[src/rtl/sorter_rr_scheduler.sv]
`default_nettype none
// ============================================================================
// Module      : sorter_rr_scheduler
// Description : Round-robin scheduler that shares one sorter control unit
//               between NREQ symbol-stream requesters. The winner's burst
//               drives sorter start/M for len*CYC(M) cycles, then the block
//               waits for sorter done (with timeout) and acknowledges.
// Revision    : 1.0 - initial release
// ============================================================================
module sorter_rr_scheduler #(
    parameter int NREQ       = 4,
    parameter int LEN_W      = 8,
    parameter int CYC_QPSK   = 1,
    parameter int CYC_QAM16  = 5,
    parameter int CYC_QAM64  = 1,
    parameter int CYC_QAM256 = 1,
    parameter int TIMEOUT    = 255
) (
    input  logic                    clk,
    input  logic                    rst,
    input  logic [NREQ-1:0]         req,
    input  logic [2*NREQ-1:0]       req_m,
    input  logic [LEN_W*NREQ-1:0]   req_len,
    output logic [NREQ-1:0]         grant,
    output logic [NREQ-1:0]         ack,
    output logic                    err,
    output logic                    busy,
    output logic                    sorter_start,
    output logic [1:0]              sorter_M,
    input  logic                    sorter_done
);

    localparam int IDX_W = $clog2(NREQ);
    localparam int CNT_W = LEN_W + 3;
    localparam int TO_W  = $clog2(TIMEOUT + 1);
    localparam logic [TO_W-1:0] TO_LAST = TO_W'(TIMEOUT - 1);
    localparam logic [TO_W-1:0] TO_MAX  = TO_W'(TIMEOUT);

    typedef enum logic [1:0] {
        IDLE      = 2'd0,
        RUN       = 2'd1,
        WAIT_DONE = 2'd2,
        RELEASE   = 2'd3
    } state_t;

    state_t              state, state_nx;
    logic [NREQ-1:0]     grant_nx, ack_nx;
    logic                err_nx, start_nx;
    logic [1:0]          m_nx;
    logic [CNT_W-1:0]    cnt, cnt_nx;
    logic [TO_W-1:0]     to_cnt, to_nx;
    logic [IDX_W-1:0]    owner, owner_nx;
    logic [IDX_W-1:0]    rr_ptr, ptr_nx;

    logic                any_req;
    logic [IDX_W-1:0]    winner, pick;
    logic [1:0]          win_m;
    logic [LEN_W-1:0]    win_len, len_eff;
    logic [CNT_W-1:0]    cyc, hold;

    // Index that is 'step' places after base, wrapping at NREQ.
    function automatic logic [IDX_W-1:0] wrap_next(input logic [IDX_W-1:0] base,
                                                   input int step);
        int sum;
        sum = int'(base) + step;
        if (sum >= NREQ) sum = sum - NREQ;
        return IDX_W'(sum);
    endfunction

    function automatic logic [NREQ-1:0] onehot(input logic [IDX_W-1:0] idx);
        logic [NREQ-1:0] v;
        v      = '0;
        v[idx] = 1'b1;
        return v;
    endfunction

    // Round-robin search: first active request after the last owner.
    always_comb begin
        any_req = 1'b0;
        winner  = '0;
        pick    = '0;
        for (int k = 1; k <= NREQ; k++) begin
            pick = wrap_next(rr_ptr, k);
            if (!any_req && req[pick]) begin
                any_req = 1'b1;
                winner  = pick;
            end
        end
    end

    // Burst length of the winner: len (min 1) times cycles-per-block of its modulation.
    always_comb begin
        win_m   = req_m[2*int'(winner) +: 2];
        win_len = req_len[LEN_W*int'(winner) +: LEN_W];
        len_eff = (win_len == '0) ? LEN_W'(1) : win_len;
        case (win_m)
            2'b00:   cyc = CNT_W'(CYC_QPSK);
            2'b01:   cyc = CNT_W'(CYC_QAM16);
            2'b10:   cyc = CNT_W'(CYC_QAM64);
            default: cyc = CNT_W'(CYC_QAM256);
        endcase
        hold = CNT_W'(len_eff) * cyc;
    end

    // Next-state and next-output decode; ack/err default low so they pulse one cycle.
    always_comb begin
        state_nx = state;
        grant_nx = grant;
        ack_nx   = '0;
        err_nx   = 1'b0;
        start_nx = sorter_start;
        m_nx     = sorter_M;
        cnt_nx   = cnt;
        to_nx    = to_cnt;
        owner_nx = owner;
        ptr_nx   = rr_ptr;
        case (state)
            IDLE: begin
                if (any_req) begin
                    state_nx = RUN;
                    grant_nx = onehot(winner);
                    start_nx = 1'b1;
                    m_nx     = win_m;
                    cnt_nx   = hold;
                    owner_nx = winner;
                end
            end
            RUN: begin
                if (cnt <= CNT_W'(1)) begin
                    state_nx = WAIT_DONE;
                    start_nx = 1'b0;
                    to_nx    = '0;
                end else begin
                    cnt_nx = cnt - CNT_W'(1);
                end
            end
            WAIT_DONE: begin
                if (sorter_done) begin
                    state_nx = RELEASE;
                    ack_nx   = grant;
                end else if (to_cnt >= TO_LAST) begin
                    // This edge closes the TIMEOUT-th cycle spent waiting.
                    state_nx = RELEASE;
                    err_nx   = 1'b1;
                end else if (to_cnt != TO_MAX) begin
                    to_nx = to_cnt + TO_W'(1);
                end
            end
            RELEASE: begin
                state_nx = IDLE;
                grant_nx = '0;
                ptr_nx   = owner;
            end
            default: state_nx = IDLE;
        endcase
    end

    // State and output registers; reset clears everything without a clock edge.
    always_ff @(posedge clk or negedge rst) begin
        if (!rst) begin
            state        <= IDLE;
            grant        <= '0;
            ack          <= '0;
            err          <= 1'b0;
            sorter_start <= 1'b0;
            sorter_M     <= 2'b00;
            cnt          <= '0;
            to_cnt       <= '0;
            owner        <= '0;
            rr_ptr       <= IDX_W'(NREQ - 1);
        end else begin
            state        <= state_nx;
            grant        <= grant_nx;
            ack          <= ack_nx;
            err          <= err_nx;
            sorter_start <= start_nx;
            sorter_M     <= m_nx;
            cnt          <= cnt_nx;
            to_cnt       <= to_nx;
            owner        <= owner_nx;
            rr_ptr       <= ptr_nx;
        end
    end

    assign busy = (state != IDLE);

endmodule
`default_nettype wire

[config.mk]
export PLATFORM = ihp-sg13g2
export DESIGN_NAME = sorter_rr_scheduler
export DESIGN_NICKNAME = d
export VERILOG_FILES = /design/src/rtl/sorter_rr_scheduler.sv
export SDC_FILE = /design/constraint.sdc
export NUM_CORES = 1
export LEC_CHECK = 0
export BUFFER_PORTS_ARGS = -buffer_cell sg13g2_buf_2
export CORE_ASPECT_RATIO = 0.5
export CORE_MARGIN = 17
export CORE_UTILIZATION = 53
export DETAILED_ROUTE_END_ITERATION = 10
export GPL_TIMING_DRIVEN = 0
export PLACE_DENSITY = 0.76
export SLEW_MARGIN = 10
export SYNTH_ARGS = -nofsm -noshare
export SYNTH_HDL_FRONTEND = slang
export SYNTH_SLANG_ARGS = --single-unit
[constraint.sdc]
create_clock -name clk -period 3.2 [get_ports clk]
set_input_delay 0.8 -clock clk [delete_from_list [all_inputs] [get_ports clk]]
set_output_delay 0.8 -clock clk [all_outputs]
set_load 0.01 [all_outputs]
==> summary.txt, run 1 <==
STA
  – Final hold vios: 0
  – Setup violators final: 0
  – Final Critical Period: 2.67 ns
  – F_max: 0.375 GHz
  – Total Neg Setup Slack: 0 ns
  – Setup Skew: 0.00975 ns
  – Final Cycle Share: 83.4%
  – Worst-margin pin slew: 0.299 ns
  – Slew HR: 88.1%
  – RSZ-0062 raised after global routing: no
  – Final Max Slew Viols: 0
  – Max-fanout violation count: 0

Die
  – Top Ports: 60
  – Site Rows: 16
  – DIE WIDTH: 165 um
  – Initial Utilization: 57.7%
  – DIE AREA: 0.0165 mm^2
  – TAP cells: 0
  – Die Ht: 99.7 um
  – Core Footprint: 0.00793 mm^2

Synth
  – Simple-Gate Fraction of Synth Area: 23.6%
  – Post-synthesis xor/xnor area fraction: 3.81%
  – Area contributors post-synth: dfrbpq_1 (40%), mux4_1 (8.3%), o21ai_1 (7.3%)
  – Post-synth top area share: 39.6%
  – Net Count, Synth: 339
  – Synthesized area: 0.00458 mm^2
  – Cells after Synth: 292
  – Post-synthesis sequential area ratio: 39.6%
  – Ys Warns: 1
  – Mux cell area share after synthesis: 10.3%
  – Largest family of logic cells by synthesized area: simple AND/OR/NAND/NOR gates
  – Yosys top cell by area: dfrbpq_1
  – Syn avg cell area: 15.7 um^2
  – Distinct cells, synth: 32
  – Compound-Gate Fraction of Synth Area: 16.2%
  – #FFs+latches synth: 37

Routing
  – Final antenna-violating net count: 0
  – Post-route DRC: 0
  – Violation count after the first detailed-route iteration: 183
  – DR vias/cell: 6.23
  – TritonRoute pass-1 iters: 4
  – Total number of vias: 2391
  – WL per Instance: 24.8 um
  – Drt total wl: 9500 um

Place
  – IO Port Bufs: 59
  – Routability congestion estimate: 0.609
  – Hpwl dp: 7750 um

Critical path
  – CP Capture Type: register
  – Worst Setup Path Type: primary input to register
  – CP Launch Point: req[1]
  – R2R Path Start: rr_ptr[1]$_DFFE_PN1P_
  – Crit Reg-Reg Endpoint: cnt[6]$_DFFE_PN0P_
  – CP endpoint: cnt[6]$_DFFE_PN0P_
  – Critical Path RT: 3.30 ns
  – R2R cell count: 14
  – R2R Setup Slk: 0.89 ns
  – Crit start category: primary input
  – Worst-path fanout max: 8
  – Crit path arrival time: 2.77 ns

Clocking
  – CTS tree: done
  – Clk slew on worst S/H paths: 0.05 ns
  – Clock Sinks: 37
  – Worst-Skew Late Latency: 0.23 ns
  – Clock Tree Buf Depth: 2
  – Hold Buf Count CTS: 0
  – Num CTS Buffers: 9
  – H-tree Lvls: 3
  – Number of setup buffers added after CTS: 0
  – Root buffer cell: buf_4
  – CTS resizes: 0

Power
  – Sw Ratio: 30.7%
  – Sequential share of power: 47.2%
  – Power Density: 345 mW/mm^2
  – Switch Pwr: 574 uW
  – Internal: 1.29 mW
  – Total leakage power: 190 nW
  – Clock power share: 11.2%
  – Comb power frac: 41.5%
  – Worst VDD drop: 0.00210 V

Global routing
  – Vias in the first global route: 2466
  – Global Route Usage Sum: 8.33%
  – Total gr overflow: 0
  – First-pass GRT wire length: 15300 um
  – Maximum number of pins on one net before global-route repair: 9
  – Initial antenna violation count: 0

Finish
  – Most frequent cells in the layout: buf_2 (61), o21ai_1 (37), dfrbpq_1 (37), buf_1 (30), nor2_1 (29)
  – # diodes: 0
  – Post-Route Utilization: 68.3%
  – P&R area growth vs syn: 18.2%
  – Fillers: 386
  – Share of layout cells above drive strength 1: 20.6%
  – Net count, final: 430
  – Most common cell after layout, fill and taps aside: buf_2

Outcome
  – Status: finished clean

Job
  – Max Cap Viol: 0

Worst hold path
  – Worst min path class: register to register
[through the flow]
| step | setup slack (ns) | area (um^2) | instances | power [mW] | hold slack [ns] |
|---|---|---|---|---|---|
| 2_1_floorplan | 1.05 | 4580 | 292 | 1.44 | 0.257 |
| 3_3_place_gp | 0.749 | 5110 | 351 | 1.60 | 0.264 |
| 3_5_place_dp | 0.318 | 5260 | 372 | 1.66 | 0.277 |
| 4_1_cts | 0.551 | 5410 | 384 | 1.87 | 0.288 |
| 5_1_grt | 0.391 | 5410 | 384 | 1.99 | 0.302 |
| 6_report | 0.531 | 5410 | 384 | 1.87 | 0.288 |
[metal layers]
metal / up-vias / routed length, um / GRT usage, %
Metal1: 1263 / - / -
Metal2: 1068 / 4800 / 20.7
Metal3: 58 / 4430 / 13.4
Metal4: 2 / 226 / 0
Metal5: - / 46 / 0.131
[power by group through the flow]
stage | clock network [mW] | registers [mW] | logic [mW]
2_1_floorplan | 0 | 0.878 | 0.560
3_3_place_gp | 0 | 0.885 | 0.717
3_5_place_dp | 0 | 0.889 | 0.772
4_1_cts | 0.215 | 0.882 | 0.774
5_1_grt | 0.234 | 0.898 | 0.854
6_report | 0.210 | 0.883 | 0.776
[final cells by class]
cell class | count | area, um^2 | area share [%]
Multi-Input combinational cell | 225 | 2470 | 45.6
Sequential cell | 37 | 1810 | 33.5
Timing Repair Buffer | 80 | 688 | 12.7
Buffer | 18 | 230 | 4.26
Clock buffer | 9 | 131 | 2.41
Inverter | 12 | 67.1 | 1.24
Clock inverter | 3 | 16.3 | 0.302
[flip-flops by register name, summed over array words and instances (netlist names)]
signal,cells
ack,4
to_cnt,8
grant,4
err,1
sorter_M,2
rr_ptr,2
cnt,11
sorter_start,1
owner,2
state,2
[cells by family (layout without fill, tap and decap cells)]
group | count (synthesis) | in the layout
multiplexers | 15 | 15
flip-flops | 37 | 37
XOR/XNOR | 12 | 12
AND/OR/NAND/NOR | 123 | 123
buffers and inverters | 30 | 122
AO/OA/AOI/OAI | 75 | 75
[cell usage after synthesis]
cell       n
or4_1      2
inv_2      1
a22oi_1    8
a21o_1     5
and4_1     1
and2_1    12
or3_1      1
nand3b_1   4
nand3_1   10
nand2_1   23
nor4_1     5
dfrbpq_1  37
nor2b_1    4
xor2_1     4
inv_1     11
a221oi_1   5
or2_1      7
o21ai_1   37
nor2b_2    1
buf_4      2
buf_1      9
and3_1     2
mux4_1    10
buf_8      5
xnor2_1    8
buf_2      2
nor3_1    10
nand2b_1  10
mux2_1     5
nor2_1    29
nand4_1    2
a21oi_1   20
[worst max-delay path, cell delays in order]
cell	delay [ns]
buf_2	0.07
nor2b_2	0.11
a21oi_1	0.04
o21ai_1	0.13
buf_4	0.17
buf_8	0.09
buf_1	0.24
mux4_1	0.16
buf_2	0.09
buf_1	0.16
o21ai_1	0.08
a221oi_1	0.27
xnor2_1	0.18
o21ai_1	0.09
nand2b_1	0.09
[how the worst min path moves through the flow]
stage	start	to	cells after the start
global route	owner[0]$_DFFE_PN0P_	rr_ptr[0]$_DFFE_PN1P_	1
detailed placement	owner[0]$_DFFE_PN0P_	rr_ptr[0]$_DFFE_PN1P_	1
CTS	owner[1]$_DFFE_PN0P_	rr_ptr[1]$_DFFE_PN1P_	1
global placement	owner[0]$_DFFE_PN0P_	rr_ptr[0]$_DFFE_PN1P_	1
finish	owner[1]$_DFFE_PN0P_	rr_ptr[1]$_DFFE_PN1P_	1
floorplan	owner[0]$_DFFE_PN0P_	rr_ptr[0]$_DFFE_PN1P_	1
Note: power is estimated with default switching activity, not from simulation.
==> run 2: changes to the inputs <==
Clock period 3.2 ns to 2.5 ns, I/O delays scaled along.
==> summary.txt, run 2 (synthesis results as in run 1) <==
Routing
  – Metal4 wire length: 171 um
  – DR vias/cell: 6.21
  – Drt total wl: 9520 um
  – Post-route DRC: 0
  – TritonRoute pass-1 iters: 4
  – Total number of vias: 2383
  – Routed wl Metal3: 4440 um
  – WL per Instance: 24.8 um
  – Metal2 Wirelength: 4870 um
  – Violation count after the first detailed-route iteration: 150
  – Final antenna-violating net count: 0

Clocking
  – CTS resizes: 0
  – CTS tree: done
  – H-tree Lvls: 3
  – Hold Buf Count CTS: 0
  – Clock Sinks: 37
  – Number of setup buffers added after CTS: 0
  – Root buffer cell: buf_4
  – Clk slew on worst S/H paths: 0.05 ns
  – Num CTS Buffers: 9
  – Clock Tree Buf Depth: 2
  – Worst-Skew Late Latency: 0.22 ns

STA
  – WHS: 0.289 ns
  – F_max: 0.426 GHz
  – Setup Skew: 0.00776 ns
  – RSZ-0062 raised after global routing: no
  – Worst-margin pin slew: 0.290 ns
  – Max-fanout violation count: 0
  – Slew HR: 88.4%
  – Setup violators final: 0
  – Final Max Slew Viols: 0
  – Total Neg Setup Slack: 0 ns
  – Final Critical Period: 2.35 ns
  – Final hold vios: 0
  – Final Cycle Share: 93.9%

Power
  – Total leakage power: 190 nW
  – Worst VDD drop: 0.00293 V
  – Power Density: 442 mW/mm^2

Worst hold path
  – Worst Hold End: rr_ptr[0]$_DFFE_PN1P_
  – Min-delay src: owner[0]$_DFFE_PN0P_
  – Worst min path class: register to register
  – Hold Path Stages: 1

Critical path
  – Crit path arrival time: 2.45 ns
  – R2R Setup Slk: 0.34 ns
  – Critical Path RT: 2.60 ns
  – Crit Reg-Reg Endpoint: cnt[7]$_DFFE_PN0P_
  – CP Launch Point: req[0]
  – Worst Setup Path Type: primary input to register
  – Worst-path fanout max: 8
  – R2R cell count: 13
  – Crit start category: primary input
  – R2R Path Start: rr_ptr[1]$_DFFE_PN1P_
  – CP Capture Type: register

Global routing
  – Total gr overflow: 0
  – GR Util Metal3: 13.4%
  – Maximum number of pins on one net before global-route repair: 9
  – Initial antenna violation count: 0
  – Vias in the first global route: 2466
  – First-pass GRT wire length: 15300 um
  – Grt Metal4 use: 0%
  – Metal2 usage: 20.7%
  – Global Route Usage Sum: 8.33%
  – Gr busiest metal: Metal2

Finish
  – Fillers: 385
  – Non-Filler Instances: 384
  – # diodes: 0
  – Biggest register: cnt
  – Most frequent cells in the layout: buf_2 (64), o21ai_1 (37), dfrbpq_1 (37), nor2_1 (29), buf_1 (27)
  – Share of layout cells above drive strength 1: 21.4%
  – Most common cell after layout, fill and taps aside: buf_2
  – Biggest regs: cnt (11), to_cnt (8)
  – P&R area growth vs syn: 18.4%
  – Max FFs per register: 11
  – Net count, final: 430
  – Post-Route Utilization: 68.3%

Place
  – Placed insts: 372
  – Routability congestion estimate: 0.609
  – Hpwl dp: 7750 um
  – IO Port Bufs: 59

Die
  – Top Ports: 60
  – DIE WIDTH: 165 um
  – Site Rows: 16
  – TAP cells: 0
  – Core Footprint: 0.00793 mm^2
  – Die Ht: 99.7 um
  – Initial Utilization: 57.7%
  – DIE AREA: 0.0165 mm^2

Outcome
  – Status: finished clean

Job
  – Max Cap Viol: 0
run 2: how the worst max path moves through the flow:
stage / to / slack, ns
2_1_floorplan: cnt[6]$_DFFE_PN0P_ / 0.52
3_3_place_gp: cnt[4]$_DFFE_PN0P_ / 0.22
3_5_place_dp: cnt[6]$_DFFE_PN0P_ / -0.21
4_1_cts: cnt[6]$_DFFE_PN0P_ / 0.03
5_1_grt: cnt[6]$_DFFE_PN0P_ / 0.07
6_report: cnt[7]$_DFFE_PN0P_ / 0.15
run 2: metal layers:
layer	part of all wire, %	vias up
Metal4	1.8	2
Metal2	51	1068
Metal5	0.48	-
Metal3	47	51
Metal1	-	1262
run 2: critical path, stage by stage:
cell	delay, ns
buf_2	0.07
nand2b_1	0.08
o21ai_1	0.12
nand2b_1	0.13
buf_8	0.11
buf_8	0.08
buf_2	0.16
mux4_1	0.27
nand2b_1	0.16
buf_1	0.12
buf_1	0.15
nor4_1	0.21
o21ai_1	0.11
nand3_1	0.04
run 2: cell type report:
class	instances	area [um^2]	share of cell area, %
multi-input cells	225	2470	45.5
inverters	12	67.1	1.24
flip-flops and latches	37	1810	33.5
plain buffers	18	230	4.25
clock buffers	9	131	2.41
clock inverters	3	16.3	0.302
repair buffers	80	693	12.8
run 2: through the flow:
step | power, mW | worst slack, ns | cell area [um^2]
3_5_place_dp | 2.13 | -0.207 | 5260
4_1_cts | 2.40 | 0.0259 | 5410
3_3_place_gp | 2.05 | 0.224 | 5110
2_1_floorplan | 1.84 | 0.522 | 4580
6_report | 2.40 | 0.153 | 5420
5_1_grt | 2.54 | 0.0663 | 5420
run 2: power by group:
part	internal (mW)	switching, mW
Sequential	1.04	0.0878
Combinational	0.481	0.518
Clock	0.135	0.132
Total	1.66	0.737
==> run 3: changes to the inputs <==
Settings changed: CELL_PAD_IN_SITES_DETAIL_PLACEMENT set to 0, CELL_PAD_IN_SITES_GLOBAL_PLACEMENT set to 2, CORE_UTILIZATION 53 to 36, PLACE_DENSITY 0.76 to 0.8.
==> summary.txt, run 3 (synthesis results as in run 1) <==
Outcome
  – Status: finished clean

Global routing
  – First-pass GRT wire length: 16200 um
  – Global Route Usage Sum: 6.45%
  – Total gr overflow: 0
  – Maximum number of pins on one net before global-route repair: 9
  – Initial antenna violation count: 0
  – Vias in the first global route: 2532

Finish
  – Biggest regs: cnt (11), to_cnt (8)
  – Most common cell after layout, fill and taps aside: buf_2
  – Design area: 0.00564 mm^2
  – Fillers: 734
  – Most frequent cells in the layout: buf_2 (66), o21ai_1 (37), dfrbpq_1 (37), buf_1 (36), nor2_1 (29)
  – Share of layout cells above drive strength 1: 22.2%
  – FF/Latch Area: 0.00181 mm^2
  – Area of the multi-input gates: 0.00248 mm^2
  – Net count, final: 443
  – Biggest register: cnt
  – # diodes: 0
  – P&R area growth vs syn: 23.3%
  – Post-Route Utilization: 47.0%
  – Max FFs per register: 11

STA
  – Worst-margin pin slew: 0.318 ns
  – F_max: 0.425 GHz
  – Slew HR: 87.3%
  – Max-fanout violation count: 0
  – Setup Skew: 0.00500 ns
  – Final Critical Period: 2.35 ns
  – Final hold vios: 0
  – Final Cycle Share: 94.1%
  – Setup violators final: 0
  – Final Max Slew Viols: 0

Clocking
  – CTS tree: done
  – Hold Buf Count CTS: 0
  – Worst-Skew Late Latency: 0.18 ns
  – Root buffer cell: buf_8
  – Num CTS Buffers: 9
  – Clock Tree Buf Depth: 2
  – Clock Sinks: 37
  – H-tree Lvls: 3
  – Clk slew on worst S/H paths: 0.03 ns

Power
  – Worst VDD drop: 0.00244 V
  – Power Density: 467 mW/mm^2
  – Total leakage power: 426 nW
  – Total chip power: 2.63 mW

Critical path
  – Worst-path fanout max: 8
  – Worst Setup Path Type: primary input to register
  – Crit path arrival time: 2.37 ns
  – Critical Path RT: 2.52 ns
  – Crit start category: primary input
  – CP Capture Type: register

Job
  – Max Cap Viol: 0

Routing
  – Post-route DRC: 0
  – Final antenna-violating net count: 0
  – WL per Instance: 26.1 um
  – Drt total wl: 10400 um
  – Metal4 wire length: 165 um
  – DR vias/cell: 6.14
  – Total number of vias: 2438
  – Violation count after the first detailed-route iteration: 103
  – Routed wl Metal3: 4670 um
  – TritonRoute pass-1 iters: 4
  – Metal2 Wirelength: 5530 um

Die
  – DIE AREA: 0.0220 mm^2
  – Initial Utilization: 38.1%
  – TAP cells: 0
  – Die Ht: 114 um
  – Top Ports: 60
  – Core Footprint: 0.0120 mm^2
  – Site Rows: 20
  – DIE WIDTH: 193 um

Place
  – Post-Place Cell Area: 0.00526 mm^2
  – Hpwl dp: 8280 um
  – IO Port Bufs: 59
  – Routability congestion estimate: 0.567

Worst hold path
  – Worst min path class: register to register
[run 3: changes by cell type in the layout (fill, tap and decap cells not counted), sizes merged]
cell and delta:
buf +13
[run 3: metal layers]
layer / part of all wire [%] / global-route usage [%] / up-vias
Metal3: 45 / 10.7 / 35
Metal1: - / - / 1293
Metal2: 53 / 15.7 / 1110
Metal4: 1.6 / 0 / 0
Metal5: 0 / 0 / -
[run 3: power breakdown]
part / switching, mW / internal (mW)
Clock: 0.166 / 0.267
Combinational: 0.546 / 0.524
Sequential: 0.0862 / 1.05
Total: 0.797 / 1.84
[run 3: cell type report]
type                    instances  area share, %
flip-flops and latches         37           32.1
plain buffers                  18           4.08
repair buffers                 93           14.6
clock inverters                 3          0.289
inverters                      12           1.19
multi-input cells             225           43.9
clock buffers                   9           3.76
[run 3: final timing paths]
path | slack, ns | start | end | cells past startpoint
setup / recovery | 0.15 | req[1] | cnt[8]$_DFFE_PN0P_ | 17
hold / removal | 0.28 | owner[0]$_DFFE_PN0P_ | rr_ptr[0]$_DFFE_PN1P_ | 1
setup reg to reg | 0.41 | rr_ptr[1]$_DFFE_PN1P_ | cnt[8]$_DFFE_PN0P_ | 16
hold reg to reg | 0.28 | owner[0]$_DFFE_PN0P_ | rr_ptr[0]$_DFFE_PN1P_ | 1
max in group asynchronous | 1.40 | rst | ack[3]$_DFF_PN0_ | 3
min in group asynchronous | 0.79 | rst | to_cnt[6]$_DFFE_PN0P_ | 2
[run 3: critical path, cell delays in order]
cell and delay [ns]:
buf_2 0.07, nor2b_2 0.12, a21oi_1 0.04, o21ai_1 0.14
buf_4 0.15, buf_8 0.08, mux4_1 0.26, buf_4 0.11
buf_2 0.11, nor3_2 0.11, a221oi_1 0.06, buf_2 0.11
buf_1 0.06, buf_1 0.06, nand2b_1 0.04, nand2b_1 0.05
a221oi_1 0.18
[run 3: repair_timing]
action,CTS,global route
setup endpoints to repair,4,8
resized for setup,1,9
pin swaps,1,4
setup buffers,1,12
[run 3: stage by stage]
stage	std cells	worst slack, ns	hold slack (ns)	TNS (ns)
after floorplan	292	0.522	0.257	0
after global placement	351	0.139	0.269	0
after detailed placement	372	-0.303	0.280	-1.64
after CTS	385	0.0130	0.287	0
after global routing	397	-0.00444	0.296	-0.00444
final	397	0.149	0.284	0
